$ cat src/rtl/fifo_native_to_axis_master_if.sv
// fifo_native_to_axis_master_if: AXI-Stream bus between the native-FIFO reader and its downstream consumer
interface fifo_native_to_axis_master_if #(
    parameter int TDataWidth = 32,
    parameter int TidWidth   = 8,
    parameter int TdestWidth = 8
);
    logic [TDataWidth-1:0] tdata;
    logic [TidWidth-1:0]   tid;
    logic [TdestWidth-1:0] tdest;
    logic                  tvalid;
    logic                  tlast;
    logic                  tready;
    modport master (output tdata, tid, tdest, tvalid, tlast, input tready);
    modport slave (input tdata, tid, tdest, tvalid, tlast, output tready);
endinterface

$ cat src/rtl/fifo_native_to_axis_master.sv
// fifo_native_to_axis_master: drains a native FIFO read port into an AXI-Stream master via a head/skid buffer
module fifo_native_to_axis_master #(
    parameter int    TDataWidth           = 32,
    parameter int    TidWidth             = 8,
    parameter int    TdestWidth           = 8,
    parameter string FirstWordFallThrough = "true",
    localparam int   NativeWidth          = TDataWidth + TidWidth + TdestWidth + 1
) (
    input  logic                         m_axis_aclk,
    input  logic                         m_axis_arstn,
    input  logic [NativeWidth-1:0]       fifo_rdata,
    input  logic                         fifo_rempty,
    output logic                         fifo_rinc,
    fifo_native_to_axis_master_if.master m_axis
);
    localparam bit Fwf = (FirstWordFallThrough == "true");
    logic [1:0]             count;
    logic [1:0]             occ;
    logic                   inflight;
    logic                   tvalid_q;
    logic                   pop;
    logic                   cap;
    logic [NativeWidth-1:0] head;
    logic [NativeWidth-1:0] skid;
    assign pop = tvalid_q & m_axis.tready;
    // occupancy after this cycle's pop, counting a read still in flight so the buffer never overflows
    assign occ = count + {1'b0, inflight} - {1'b0, pop};
    assign fifo_rinc = m_axis_arstn & ~fifo_rempty & ~occ[1];
    assign cap = Fwf ? fifo_rinc : inflight;
    assign {m_axis.tlast, m_axis.tdest, m_axis.tid, m_axis.tdata} = head;
    assign m_axis.tvalid = tvalid_q;
    // head/skid buffer: capture new words behind the head, shift skid forward on pop
    always_ff @(posedge m_axis_aclk or negedge m_axis_arstn) begin
        if (!m_axis_arstn) begin
            count    <= 2'd0;
            inflight <= 1'b0;
            tvalid_q <= 1'b0;
            head     <= '0;
            skid     <= '0;
        end else begin
            inflight <= Fwf ? 1'b0 : fifo_rinc;
            if (cap && !pop) begin
                if (count == 2'd0) head <= fifo_rdata;
                else skid <= fifo_rdata;
                count    <= count + 2'd1;
                tvalid_q <= 1'b1;
            end else if (!cap && pop) begin
                if (count == 2'd2) head <= skid;
                count    <= count - 2'd1;
                tvalid_q <= (count == 2'd2);
            end else if (cap && pop) begin
                head <= (count == 2'd2) ? skid : fifo_rdata;
                if (count == 2'd2) skid <= fifo_rdata;
            end
        end
    end
endmodule

$ cat src/flat_wrapper.sv
// flat-port wrapper written by rule: the top's interface ports become plain ports
module fifo_native_to_axis_master_flat 
#(
    parameter int    TDataWidth           = 32,
    parameter int    TidWidth             = 8,
    parameter int    TdestWidth           = 8,
    parameter string FirstWordFallThrough = "    ",
    localparam int   NativeWidth          = TDataWidth + TidWidth + TdestWidth + 1
)
  (m_axis_aclk, m_axis_arstn, fifo_rdata, fifo_rempty, fifo_rinc, m_axis_tdata, m_axis_tid, m_axis_tdest, m_axis_tvalid, m_axis_tlast, m_axis_tready);
  fifo_native_to_axis_master_if #(.TDataWidth(TDataWidth), .TidWidth(TidWidth), .TdestWidth(TdestWidth)) m_axis_i ();
  input  logic m_axis_aclk;
  input  logic m_axis_arstn;
  input  logic [NativeWidth-1:0] fifo_rdata;
  input  logic fifo_rempty;
  output logic fifo_rinc;
  output wire logic [$bits(m_axis_i.tdata)-1:0] m_axis_tdata;
  output wire logic [$bits(m_axis_i.tid)-1:0] m_axis_tid;
  output wire logic [$bits(m_axis_i.tdest)-1:0] m_axis_tdest;
  output wire logic [$bits(m_axis_i.tvalid)-1:0] m_axis_tvalid;
  output wire logic [$bits(m_axis_i.tlast)-1:0] m_axis_tlast;
  input wire logic [$bits(m_axis_i.tready)-1:0] m_axis_tready;
  assign m_axis_tdata = m_axis_i.tdata;
  assign m_axis_tid = m_axis_i.tid;
  assign m_axis_tdest = m_axis_i.tdest;
  assign m_axis_tvalid = m_axis_i.tvalid;
  assign m_axis_tlast = m_axis_i.tlast;
  assign m_axis_i.tready = m_axis_tready;
  fifo_native_to_axis_master #(.TDataWidth(TDataWidth), .TidWidth(TidWidth), .TdestWidth(TdestWidth), .FirstWordFallThrough(FirstWordFallThrough)) u_core (.m_axis_aclk(m_axis_aclk), .m_axis_arstn(m_axis_arstn), .fifo_rdata(fifo_rdata), .fifo_rempty(fifo_rempty), .fifo_rinc(fifo_rinc), .m_axis(m_axis_i));
endmodule
$ cat config.mk
export PLATFORM = ihp-sg13g2
export DESIGN_NAME = fifo_native_to_axis_master_flat
export DESIGN_NICKNAME = d
export VERILOG_FILES = /design/src/rtl/fifo_native_to_axis_master_if.sv /design/src/rtl/fifo_native_to_axis_master.sv /design/src/flat_wrapper.sv
export SDC_FILE = /design/constraint.sdc
export NUM_CORES = 1
export LEC_CHECK = 0
export BUFFER_PORTS_ARGS = -buffer_cell sg13g2_buf_2
export CAP_MARGIN = 20
export CORE_ASPECT_RATIO = 1.2
export CORE_MARGIN = 18
export CORE_UTILIZATION = 59
export CTS_CLUSTER_SIZE = 8
export DETAILED_ROUTE_END_ITERATION = 8
export PLACE_DENSITY_LB_ADDON = 0.2
export SLEW_MARGIN = 20
export SYNTH_ARGS = -nofsm -noshare
export SYNTH_HDL_FRONTEND = slang
export SYNTH_SLANG_ARGS = --single-unit
$ cat constraint.sdc
create_clock -name m_axis_aclk -period 1.6 [get_ports m_axis_aclk]
set_input_delay 0.08 -clock m_axis_aclk [delete_from_list [all_inputs] [get_ports m_axis_aclk]]
set_output_delay 0.08 -clock m_axis_aclk [all_outputs]
set_load 0.01 [all_outputs]
# --- Word level (Yosys, flattened, before mapping) ---
# Index checks and enable logic that the tools add are counted.
word_totals:
  register_bits: 102
  latch_bits: 0
  ram_bits: 0
  rom_bits: 0
  input_bits: 53
  output_inout_bits: 51
  word_cells: 46
  n_memories: 0
op_classes:
  add_sub_neg: 4
  n_mul: 0
  div_mod_pow: 0
  n_lt_le_gt_ge: 0
  n_eq_ne: 5
  shift: 0
  mux: 15
  bitwise_logic: 5
  reduce_logical: 12
op_table:
  columns: ["operator", "n"]
  rows:
  - ["two-way mux 49 bit", 11]
  - ["nonzero test 2 bit", 3]
  - ["two-way mux 2 bit", 2]
  - ["!= test 2 bit, second input constant", 2]
  - ["AND reduction 4 bit", 1]
  - ["AND 1 bit", 3]
  - ["logical AND 1 bit", 3]
  - ["!= test 3 x 2 -> 1 bit, second input constant", 1]
  - ["AND reduction 3 bit", 1]
  - ["nonzero test 3 bit", 1]
  - ["adder 2 x 1 -> 2 bit", 1]
  - ["adder 2 x 1 -> 2 bit, second input constant", 1]
  - ["== test 2 bit, second input constant", 1]
  - ["zero test 1 bit", 2]
  - ["zero test 2 bit", 1]
  - ["two-way mux 1 bit", 2]
  - ["!= test 2 x 1 -> 1 bit, second input constant", 1]
  - ["NOT 1 bit", 2]
  - ["subtractor 2 x 1 -> 2 bit", 1]
  - ["subtractor 2 x 1 -> 2 bit, second input constant", 1]

# --- Logic depth before layout (Yosys ltp) ---
# Gate-level depths: netlist (run 1).
logic_depth:
  depth_word: 5
  mapped_depth: 8
  ltp_nobuf: 4

# --- Worst setup path after synthesis (run 1) ---
# Ideal clock, no wire load.
synth_timing:
  path_type: "flip-flop to flip-flop"
  from: "reg u_core.tvalid_q (netlist: u_core.m_axis.tvalid)"
  to: "reg u_core.head[38]"
  setup_ns: 0.122
  arrival_ns: 0.990
  required_ns: 1.478
  path_slack_ns: 0.488
  path_stages_with_launch: 9
  n_path_buf: 4
  period_less_slack_ns: 1.112
  cell_sequence: "dfrbpq_1 > and2_1 > buf_8 > o21ai_1 > buf_4 > buf_16 > buf_16 > mux2_1 > mux2_1"
synth_between:
  elab_chain_cells: 5
  elab_cells_between_ends: 11
  classes_between: "2 x eq/ne; 2 x mux; 1 x bitwise; 6 x reduce/logical"
synth_lines:
  columns: ["item", "line", "rtl"]
  rows:
  - ["from (decl)", "fifo_native_to_axis_master.sv:20", "logic tvalid_q;"]
  - ["from (signal assigned)", "fifo_native_to_axis_master.sv:50", "tvalid_q <= (count == 2'd2);"]
  - ["AND 1 bit *", "fifo_native_to_axis_master.sv:25", "assign pop = tvalid_q & m_axis.tready;"]
  - ["zero test 1 bit", "fifo_native_to_axis_master.sv:42", "if (cap && !pop) begin"]
  - ["logical AND 1 bit", "fifo_native_to_axis_master.sv:42", null]
  - ["!= test 3 x 2 -> 1 bit (no source line), or another cell as far along", null, null]
  - ["AND reduction 3 bit (no source line)", null, null]
  - ["to (signal assigned)", "fifo_native_to_axis_master.sv:43", "if (count == 2'd0) head <= fifo_rdata;"]
  - ["to (signal assigned)", "fifo_native_to_axis_master.sv:48", "if (count == 2'd2) head <= skid;"]
  - ["to (signal assigned)", "fifo_native_to_axis_master.sv:52", "head <= (count == 2'd2) ? skid : fifo_rdata;"]
  - ["to (decl)", "fifo_native_to_axis_master.sv:23", "logic [NativeWidth-1:0] head;"]
# Every way passes the cells marked *; elsewhere a longest branch is shown, timed or not.
# A chain may end at the register's enable or synchronous reset.

# --- Worst setup path after layout (run 1) ---
layout_timing:
  from: "reg u_core.tvalid_q (netlist: u_core.m_axis.tvalid)"
  to: "reg u_core.head[33]"
# The elaborated chain is that of the path after synthesis.

==> impl_results.md, run 1 <==
* Run status: finished, violations left
* Violated checks: max-fanout violations
* Hpwl dp at 10.5 mm
* Ys flop type: dfrbpq_1
* Routed Antenna Nets at 0
* Synth cell types at 17
* Core area at 13,400 um^2
* FF+latch area at 5000 um^2
* Clock sink count at 102
* CP arrival at 1.56 ns
* # nets final at 537
* Max-Cap Viols at 0
* TritonCTS clock tree: done
* Count leader, synth: mux2_1
* Crit path top cell by count: mux2_1
* Worst-path cell with the longest stage delay: buf_1
* First-pass GRT wire length at 22.2 mm
* Setup TNS at 0 ns
* Clk pin slew, worst setup/hold paths at 0.04 ns
* Number of antenna diodes at 0
* DP Cell Count at 414
* Post-Synthesis Cells at 285
* Routability cong. at 0.507
* Syn Area/Cell at 28.7 um^2
* Initial Utilization at 61.3%
* Share of post-route cells with drive strength above 1 at 25.8%
* Metal2 Resource Use GR at 22.5%
* Sequential share of the synthesized area at 61.1%
* Post-synth top area share at 61.1%
* Crit path max fanout at 8
* DIE AREA at 23,700 um^2
* Top-Level Pins at 104
* Max stage delay on crit path at 0.24 ns
* Max-fanout violation count at 1
* Pin count of the biggest net entering global routing at 17
* Synth warn at 1
* Least-Margin Pin Slew at 0.250 ns
* DRC at 0
* PwrDens at 480 nW/um^2
* Htree depth at 4
* Synth top area cells: dfrbpq_1, mux2_1, buf_8
* Number of global-route vias before repair at 3,261
* Height of the die at 165 um
* Mapped Area at 8180 um^2
* Worst VDD drop at 4.23 mV
* Initial antenna violation count at 0
* Worst hold-check path type: in2async
* Clk Latency, worst-skew pair at 0.34 ns
* Family with the most delay on the worst path: buffers and inverters
* Drt total wl at 14.3 mm
* Rel. slew slack at 90.0%
* Synth Register Bits at 102
* Fmax at 743 MHz
* Clock Root Buffer: buf_4
* Metal3 usage at 12.5%
* Post-cts resize count at 0
* Tap cells at 0
* CTS Buf Count at 17
* FP Rows at 33
* CP Capture Type: register
* Dominant cell type by area after synthesis: dfrbpq_1
* Top cells by count, synth: mux2_1, dfrbpq_1, buf_8
* Leak Pwr at 278 nW
* # fillers at 477
* Fin. max-slew vios at 0
* Tmin final at 1.35 ns
* DRT iter0 DRCs at 108
* Critical Path RT at 1.82 ns
* Detailed Routing Iterations Pass 1 at 4
* Metal4 Usage GRT at 0.0781%
* Unrepaired setup endpoints after global routing: false
* Wire per inst at 29.0 um
* Syn Nets at 338
* Chip width at 143 um
* Fin cells at 492
* Cell Chain, Critical Path: and2_1 > o21ai_1 > buf_2 > buf_1 > mux2_1 > mux2_1
* Vias/cell at 5.76
* Area of the multi-input gates at 2830 um^2
* Clk_skew at 0.00283 ns
* Gr busiest metal: Metal2
* Area growth, synth to finish at 27.1%
* GRT Overall Usage at 8.50%
* # port buffers at 103
* Hold Vio Cnt, Final at 0
* Final setup fails at 0
* Overflow after GRT at 0
* CP Class: reg2reg
* Via count at 2,836
* Startpoint types: register
* Max clock buf depth at 2
* Fin crit share at 84.1%
* WP buf/inv at 2
-- timing repair --
| item | CTS | global route |
|---|---|---|
| setup buffers | 0 | 0 |
| hold buffers | 51 | 0 |
| hold endpoints to repair | 51 | 0 |
-- cells by family (layout without fill, tap and decap cells) --
family,Yosys count,count (layout),synth area share [%]
buf+inv,21,228,4.28
flops,102,102,61.1
compound gates,3,3,0.377
mux,148,148,32.8
simple gates,8,8,0.909
xor+xnor,3,3,0.532
-- registers in the layout (all words and copies together), names as in the netlist --
| signal | flops |
|---|---|
| u_core.head | 49 |
| u_core.skid | 49 |
| u_core.cap | 1 |
| u_core.m_axis.tvalid | 1 |
| u_core.count | 2 |
-- path summary, 6_finish.rpt --
kind	slack, ns	to	start	cells past startpoint
worst min register to register	0.32	u_core.head[18]$_DFFE_PN0P_	u_core.skid[18]$_DFFE_PN0P_	1
max in group asynchronous	1.08	u_core.head[23]$_DFFE_PN0P_	m_axis_arstn	3
min in group m_axis_aclk	0.11	u_core.cap$_DFF_PN0_	m_axis_arstn	4
worst max-delay path	0.25	u_core.head[33]$_DFFE_PN0P_	u_core.m_axis.tvalid$_DFFE_PN0P_	6
worst max register to register	0.25	u_core.head[33]$_DFFE_PN0P_	u_core.m_axis.tvalid$_DFFE_PN0P_	6
worst min-delay path	0.1	u_core.head[43]$_DFFE_PN0P_	m_axis_arstn	2
-- report_power, final --
group | internal [mW] | total, mW | switching [mW]
clock | 0.773 | 1.38 | 0.605
sequential | 3.43 | 3.43 | 0
combinational | 0.106 | 0.173 | 0.0676
-- placed cells by master, fill, tap and decap left out --
cell and count:
nor3_1 1, o21ai_1 2, dfrbpq_1 102, buf_2 110
dlygate4sd3_1 51, a21o_1 1, xnor2_1 3, nand3b_1 2
nand2_1 2, or2_1 1, nor2_1 1, and2_1 1
buf_8 16, inv_1 12, buf_4 1, mux2_1 148
buf_1 38
-- routing by layer --
metal | up-vias | routed length, um
Metal4 | 0 | 203
Metal2 | 1293 | 8170
Metal1 | 1510 | -
Metal5 | - | 0
Metal3 | 33 | 5900
-- area by class of cell --
type | instances | share of cell area (%)
clock inverters | 10 | 0.524
inverters | 2 | 0.105
repair buffers | 199 | 20.3
flip-flops and latches | 102 | 48.1
multi-input cells | 162 | 27.3
clock buffers | 17 | 3.77
-- metrics by stage --
step | power (mW) | worst slack, ns | instance area, um^2 | hold WS [ns] | utilization [%]
CTS | 5.00 | 0.231 | 10400 | 0.0980 | 77.9
floorplan | 3.48 | 0.488 | 8180 | 0.167 | -
finish | 4.99 | 0.254 | 10400 | 0.0961 | 77.9
global placement | 3.57 | 0.314 | 9120 | 0.214 | 68.3
global route | 5.10 | 0.138 | 10400 | 0.0925 | 77.9
detailed placement | 3.57 | 0.235 | 9120 | 0.220 | 68.3
(Power assumes the default switching activity.)
==> run 2, diff against run 1 <==
Settings changed: ABC_AREA set to 1, CORE_UTILIZATION 59 to 50.
Clock period 1.6 ns to 1.2 ns, I/O delays scaled along.
==> impl_results.md, run 2 <==
* Clock Root Buffer: buf_8
* # port buffers at 103
* Critical Path RT at 1.14 ns
* CP Capture Type: primary output
* Area growth, synth to finish at 33.3%
* DRT iter0 DRCs at 183
* TritonCTS clock tree: done
* CTS Buf Count at 17
* WP buf/inv at 3
* Fin. max-slew vios at 0
* Tap cells at 0
* Path length in cells of the critical path at 10
* Count leader, synth: nand2_1
* Post-Synthesis Cells at 610
* Crit path max fanout at 3
* Routed Antenna Nets at 0
* Synth warn at 1
* First-pass GRT wire length at 28.4 mm
* # fillers at 871
* Max-fanout violation count at 1
* Clk pin slew, worst setup/hold paths at 0.03 ns
* Final worst setup slack at 0.0581 ns
* Routability cong. at 0.511
* Post-synthesis compound-gate area fraction at 5.23%
* Initial antenna violation count at 0
* Top cells by count, synth: nand2_1, dfrbpq_1, inv_1
* Metal4 Usage GRT at 0%
* Tmin final at 1.14 ns
* CP arrival at 1.08 ns
* # nets final at 885
* CP Class: reg2out
* Height of the die at 183 um
* Ys flop type: dfrbpq_1
* PwrDens at 1230 nW/um^2
* Htree depth at 4
* FP Rows at 38
* Max-Cap Viols at 0
* Metal3 usage at 13.1%
* Initial Utilization at 51.2%
* Synth cell types at 17
* Mapped Area at 8960 um^2
* DRC at 0
* Number of global-route vias before repair at 4,651
* Family with the most delay on the worst path: simple AND/OR/NAND/NOR gates
* Most common cell after layout, fill and taps aside: nand2_1
* Startpoint types: register
* Post-synth top area share at 55.8%
* Most frequent cells in the layout: nand2_1, buf_2, inv_1
* Crit path top cell by count: nand2_2
* Syn Area/Cell at 14.7 um^2
* Via count at 4,430
* DIE AREA at 28,900 um^2
* R2r worst-path depth at 10
* Least-Margin Pin Slew at 0.230 ns
* Max clock buf depth at 2
* Pin count of the biggest net entering global routing at 17
* Metal2 Resource Use GR at 21.7%
* Run status: finished, violations left
* Fmax at 876 MHz
* Final setup fails at 0
* Syn Nets at 663
* Rel. slew slack at 90.8%
* Drt total wl at 17.6 mm
* Xor and xnor area share after synthesis at 0.162%
* Top-Level Pins at 104
* Finished Core Util at 68.2%
* Sequential share of the synthesized area at 55.8%
* Core area at 17,500 um^2
* Vias/cell at 5.27
* Worst VDD drop at 21.1 mV
* Gr busiest metal: Metal2
* Setup WS pre-CTS at 0.0304 ns
* Clock sink count at 102
* Clk Latency, worst-skew pair at 0.30 ns
* Dominant cell type by area after synthesis: dfrbpq_1
* Leak Pwr at 437 nW
* Largest family of logic cells by synthesized area: simple AND/OR/NAND/NOR gates
* Worst hold-check path type: in2async
* Hold Vio Cnt, Final at 0
* Fin Hold WS at 0.0504 ns
* Synth Register Bits at 102
* Max stage delay on crit path at 0.19 ns
* Worst-path cell with the longest stage delay: dfrbpq_2
* Violated checks: max-fanout violations
* Overflow after GRT at 0
* Biggest regs: u_core.head (49), u_core.skid (49), u_core.count (2)
* Chip width at 158 um
* Cell Chain, Critical Path: nand2_2 > inv_2 > nand2_2 > buf_8 > nand2_1 > nand2_2 > nand2_2 > nand2_2 > nor2_2 > buf_8
* Wire per inst at 20.9 um
* Synth top area cells: dfrbpq_1, nand2_1, nand3_1
* Number of antenna diodes at 0
* Share of post-route cells with drive strength above 1 at 19.9%
* GRT Overall Usage at 8.50%
* Post-synthesis mux area share at 0%
* Setup TNS at 0 ns
* Detailed Routing Iterations Pass 1 at 4
* Clk_skew at 0.00557 ns
* Hpwl dp at 13.2 mm
* Simple-gate share of the synthesized area at 27.8%
* Fin crit share at 95.2%
==> run 2: area by class of cell <==
class                           instances  area (um^2)  share of cell area (%)
Clock inverter                         10         54.4                   0.456
Clock buffer                           17          749                    6.28
Sequential cell                       102         5000                    41.9
Timing Repair Buffer                  241         2570                    21.6
Multi-Input combinational cell        367         2990                    25.1
Inverter                              103          570                    4.77
==> run 2: repair_timing <==
| action | 4_1_cts | 5_1_grt |
|---|---|---|
| hold buffers | 50 | 0 |
| resized for setup | 8 | 19 |
| setup endpoints to repair | 1 | 48 |
| setup buffers | 2 | 7 |
| hold endpoints to repair | 50 | 0 |
| pin swaps | 1 | 2 |
==> run 2: metrics by stage <==
| stage | cells | instance area (um^2) | total power, mW |
|---|---|---|---|
| after CTS | 833 | 11800 | 14.6 |
| after floorplan | 610 | 8960 | 9.95 |
| after detailed placement | 754 | 10100 | 11.5 |
| after global placement | 754 | 10100 | 11.3 |
| after global routing | 840 | 11900 | 15.6 |
| final | 840 | 11900 | 14.7 |
==> run 2: cell families (layout without fill, tap and decap cells) <==
group | count (synthesis) | count (layout)
XOR/XNOR | 1 | 1
buffers and inverters | 141 | 371
flip-flops | 102 | 102
AO/OA/AOI/OAI | 51 | 51
AND/OR/NAND/NOR | 315 | 315
==> run 2: where the power goes <==
group	switching, mW	internal [mW]	total [mW]
clock network	0.978	2.02	3.00
registers	0.503	6.85	7.35
logic	2.42	1.93	4.36
total	3.90	10.8	14.7
==> run 2: routing by layer <==
| metal | wire [um] | part of all wire, % | up-vias |
|---|---|---|---|
| Metal1 | - | - | 2413 |
| Metal2 | 10000 | 57 | 1963 |
| Metal3 | 7310 | 42 | 54 |
| Metal4 | 201 | 1.1 | 0 |
| Metal5 | 0 | 0 | - |
==> run 2: path summary, 6_finish.rpt <==
path	from	end	slack [ns]
setup / recovery	u_core.m_axis.tvalid$_DFFE_PN0P_	fifo_rinc	0.06
hold / removal	m_axis_arstn	u_core.head[5]$_DFFE_PN0P_	0.05
setup reg to reg	u_core.m_axis.tvalid$_DFFE_PN0P_	u_core.head[34]$_DFFE_PN0P_	0.10
hold reg to reg	u_core.skid[19]$_DFFE_PN0P_	u_core.skid[19]$_DFFE_PN0P_	0.29
max in group asynchronous	m_axis_arstn	u_core.head[38]$_DFFE_PN0P_	0.77
min in group m_axis_aclk	m_axis_arstn	u_core.cap$_DFF_PN0_	0.07
==> run 3, diff against run 2 <==
Settings changed: RECOVER_POWER set to 25, REMOVE_ABC_BUFFERS set to 1.
==> impl_results.md, run 3 (synthesis gave the netlist of run 2 again) <==
* DRC at 0
* Tap cells at 0
* GRT Overall Usage at 8.64%
* Drt total wl at 18.2 mm
* CTS Buf Count at 17
* Number of global-route vias before repair at 4,580
* Max clock buf depth at 2
* Routed Antenna Nets at 0
* Detailed Routing Iterations Pass 1 at 4
* Cell area after layout at 11,900 um^2
* Tmin final at 1.14 ns
* Via count at 4,462
* Fin. max-slew vios at 0
* Biggest regs: u_core.head (49), u_core.skid (49), u_core.count (2)
* # fillers at 879
* Vias/cell at 5.29
* Core area at 17,500 um^2
* Share of post-route cells with drive strength above 1 at 18.9%
* Setup TNS at 0 ns
* Fin crit share at 95.4%
* DRT iter0 DRCs at 140
* First-pass GRT wire length at 28.7 mm
* DP Cell Count at 757
* PwrDens at 1240 nW/um^2
* Final setup fails at 0
* Htree depth at 4
* Height of the die at 183 um
* CP Class: reg2out
* Pin count of the biggest net entering global routing at 17
* TritonCTS clock tree: done
* Critical Path RT at 1.14 ns
* Worst hold-check path type: in2async
* Leak Pwr at 434 nW
* # nets final at 888
* Overflow after GRT at 0
* Chip width at 158 um
* Top-Level Pins at 104
* Run status: finished, violations left
* Max-Cap Viols at 0
* Clock Root Buffer: buf_8
* Area growth, synth to finish at 33.0%
* Initial antenna violation count at 0
* Crit path max fanout at 7
* Clock sink count at 102
* Wire per inst at 21.6 um
* Least-Margin Pin Slew at 0.244 ns
* Startpoint types: register
* R2R setup slack at 0.08 ns
* Max-fanout violation count at 1
* WL Metal2 at 10.4 mm
* FP Rows at 38
* Metal4 WL at 389 um
* Number of antenna diodes at 0
* Routability cong. at 0.505
* Metal3 routed WL at 7.43 mm
* Fmax at 874 MHz
* CP Capture Type: primary output
* Hpwl dp at 13.6 mm
* Hold Vio Cnt, Final at 0
* Clk Latency, worst-skew pair at 0.30 ns
* Violated checks: max-fanout violations
* Initial Utilization at 51.2%
* Fin Hold WS at 0.113 ns
* Clk pin slew, worst setup/hold paths at 0.03 ns
* Worst VDD drop at 23.3 mV
* CP arrival at 1.08 ns
* DIE AREA at 28,900 um^2
* Cell Area, Placed at 10,200 um^2
* Most common cell after layout, fill and taps aside: nand2_1
* Fin cells at 843
* # port buffers at 103
* Unrepaired setup endpoints after global routing: true
* Most frequent cells in the layout: nand2_1, buf_2, inv_1
* Rel. slew slack at 90.3%
* Clk_skew at 0.00379 ns
-- run 3: report_power, final --
part           internal (mW)  switching [mW]  total (mW)
sequential              6.85           0.511        7.36
clock                   2.02           0.999        3.02
combinational           1.91            2.48        4.39
-- run 3: layer usage --
metal,part of all wire (%),up-vias,track usage [%]
Metal1,-,2415,-
Metal2,57,1965,22.2
Metal3,41,82,13.1
Metal4,2.1,0,0.138
Metal5,0,-,0
-- run 3: timing repair --
action | in CTS | in global routing
gates resized for setup | 4 | 13
hold buffers | 50 | 0
pin swaps | 1 | 3
hold endpoints to repair | 50 | 0
setup endpoints to repair | 1 | 45
setup buffers | 1 | 8
-- run 3: critical path: stages (launching register included) --
cell      delay, ns
dfrbpq_2       0.19
nand2_2        0.06
inv_2          0.04
nand2_2        0.06
buf_8          0.09
nand2_2        0.03
nand2_2        0.06
nand2_2        0.05
nand2_2        0.05
nor2_2         0.07
buf_2          0.09
-- run 3: path summary, 6_finish.rpt --
path / from / end / depth (start not counted)
setup / recovery: u_core.m_axis.tvalid$_DFFE_PN0P_ / fifo_rinc / 10
hold / removal: m_axis_arstn / u_core.head[37]$_DFFE_PN0P_ / 1
setup reg to reg: u_core.count[0]$_DFFE_PN0P_ / u_core.skid[23]$_DFFE_PN0P_ / 7
hold reg to reg: u_core.head[24]$_DFFE_PN0P_ / u_core.head[24]$_DFFE_PN0P_ / 2
max in group asynchronous: m_axis_arstn / u_core.head[34]$_DFFE_PN0P_ / 3
min in group m_axis_aclk: m_axis_tready / u_core.m_axis.tvalid$_DFFE_PN0P_ / 5
-- run 3: final cells by class --
| cell class | instances | area, um^2 | share of cell area [%] |
|---|---|---|---|
| Clock inverter | 10 | 54.4 | 0.457 |
| Clock buffer | 17 | 749 | 6.29 |
| Inverter | 103 | 566 | 4.75 |
| Timing Repair Buffer | 244 | 2550 | 21.4 |
| Sequential cell | 102 | 5000 | 42.0 |
| Multi-Input combinational cell | 367 | 3000 | 25.1 |
-- run 3: per-stage QoR --
stage	power, mW	setup WS, ns	util [%]
after floorplan	9.67	-1.46	-
after global placement	11.4	0.103	58.1
after detailed placement	11.5	0.0573	58.1
after CTS	14.7	0.000981	67.5
after global routing	15.6	-0.0132	68.0
final	14.8	0.0556	68.0
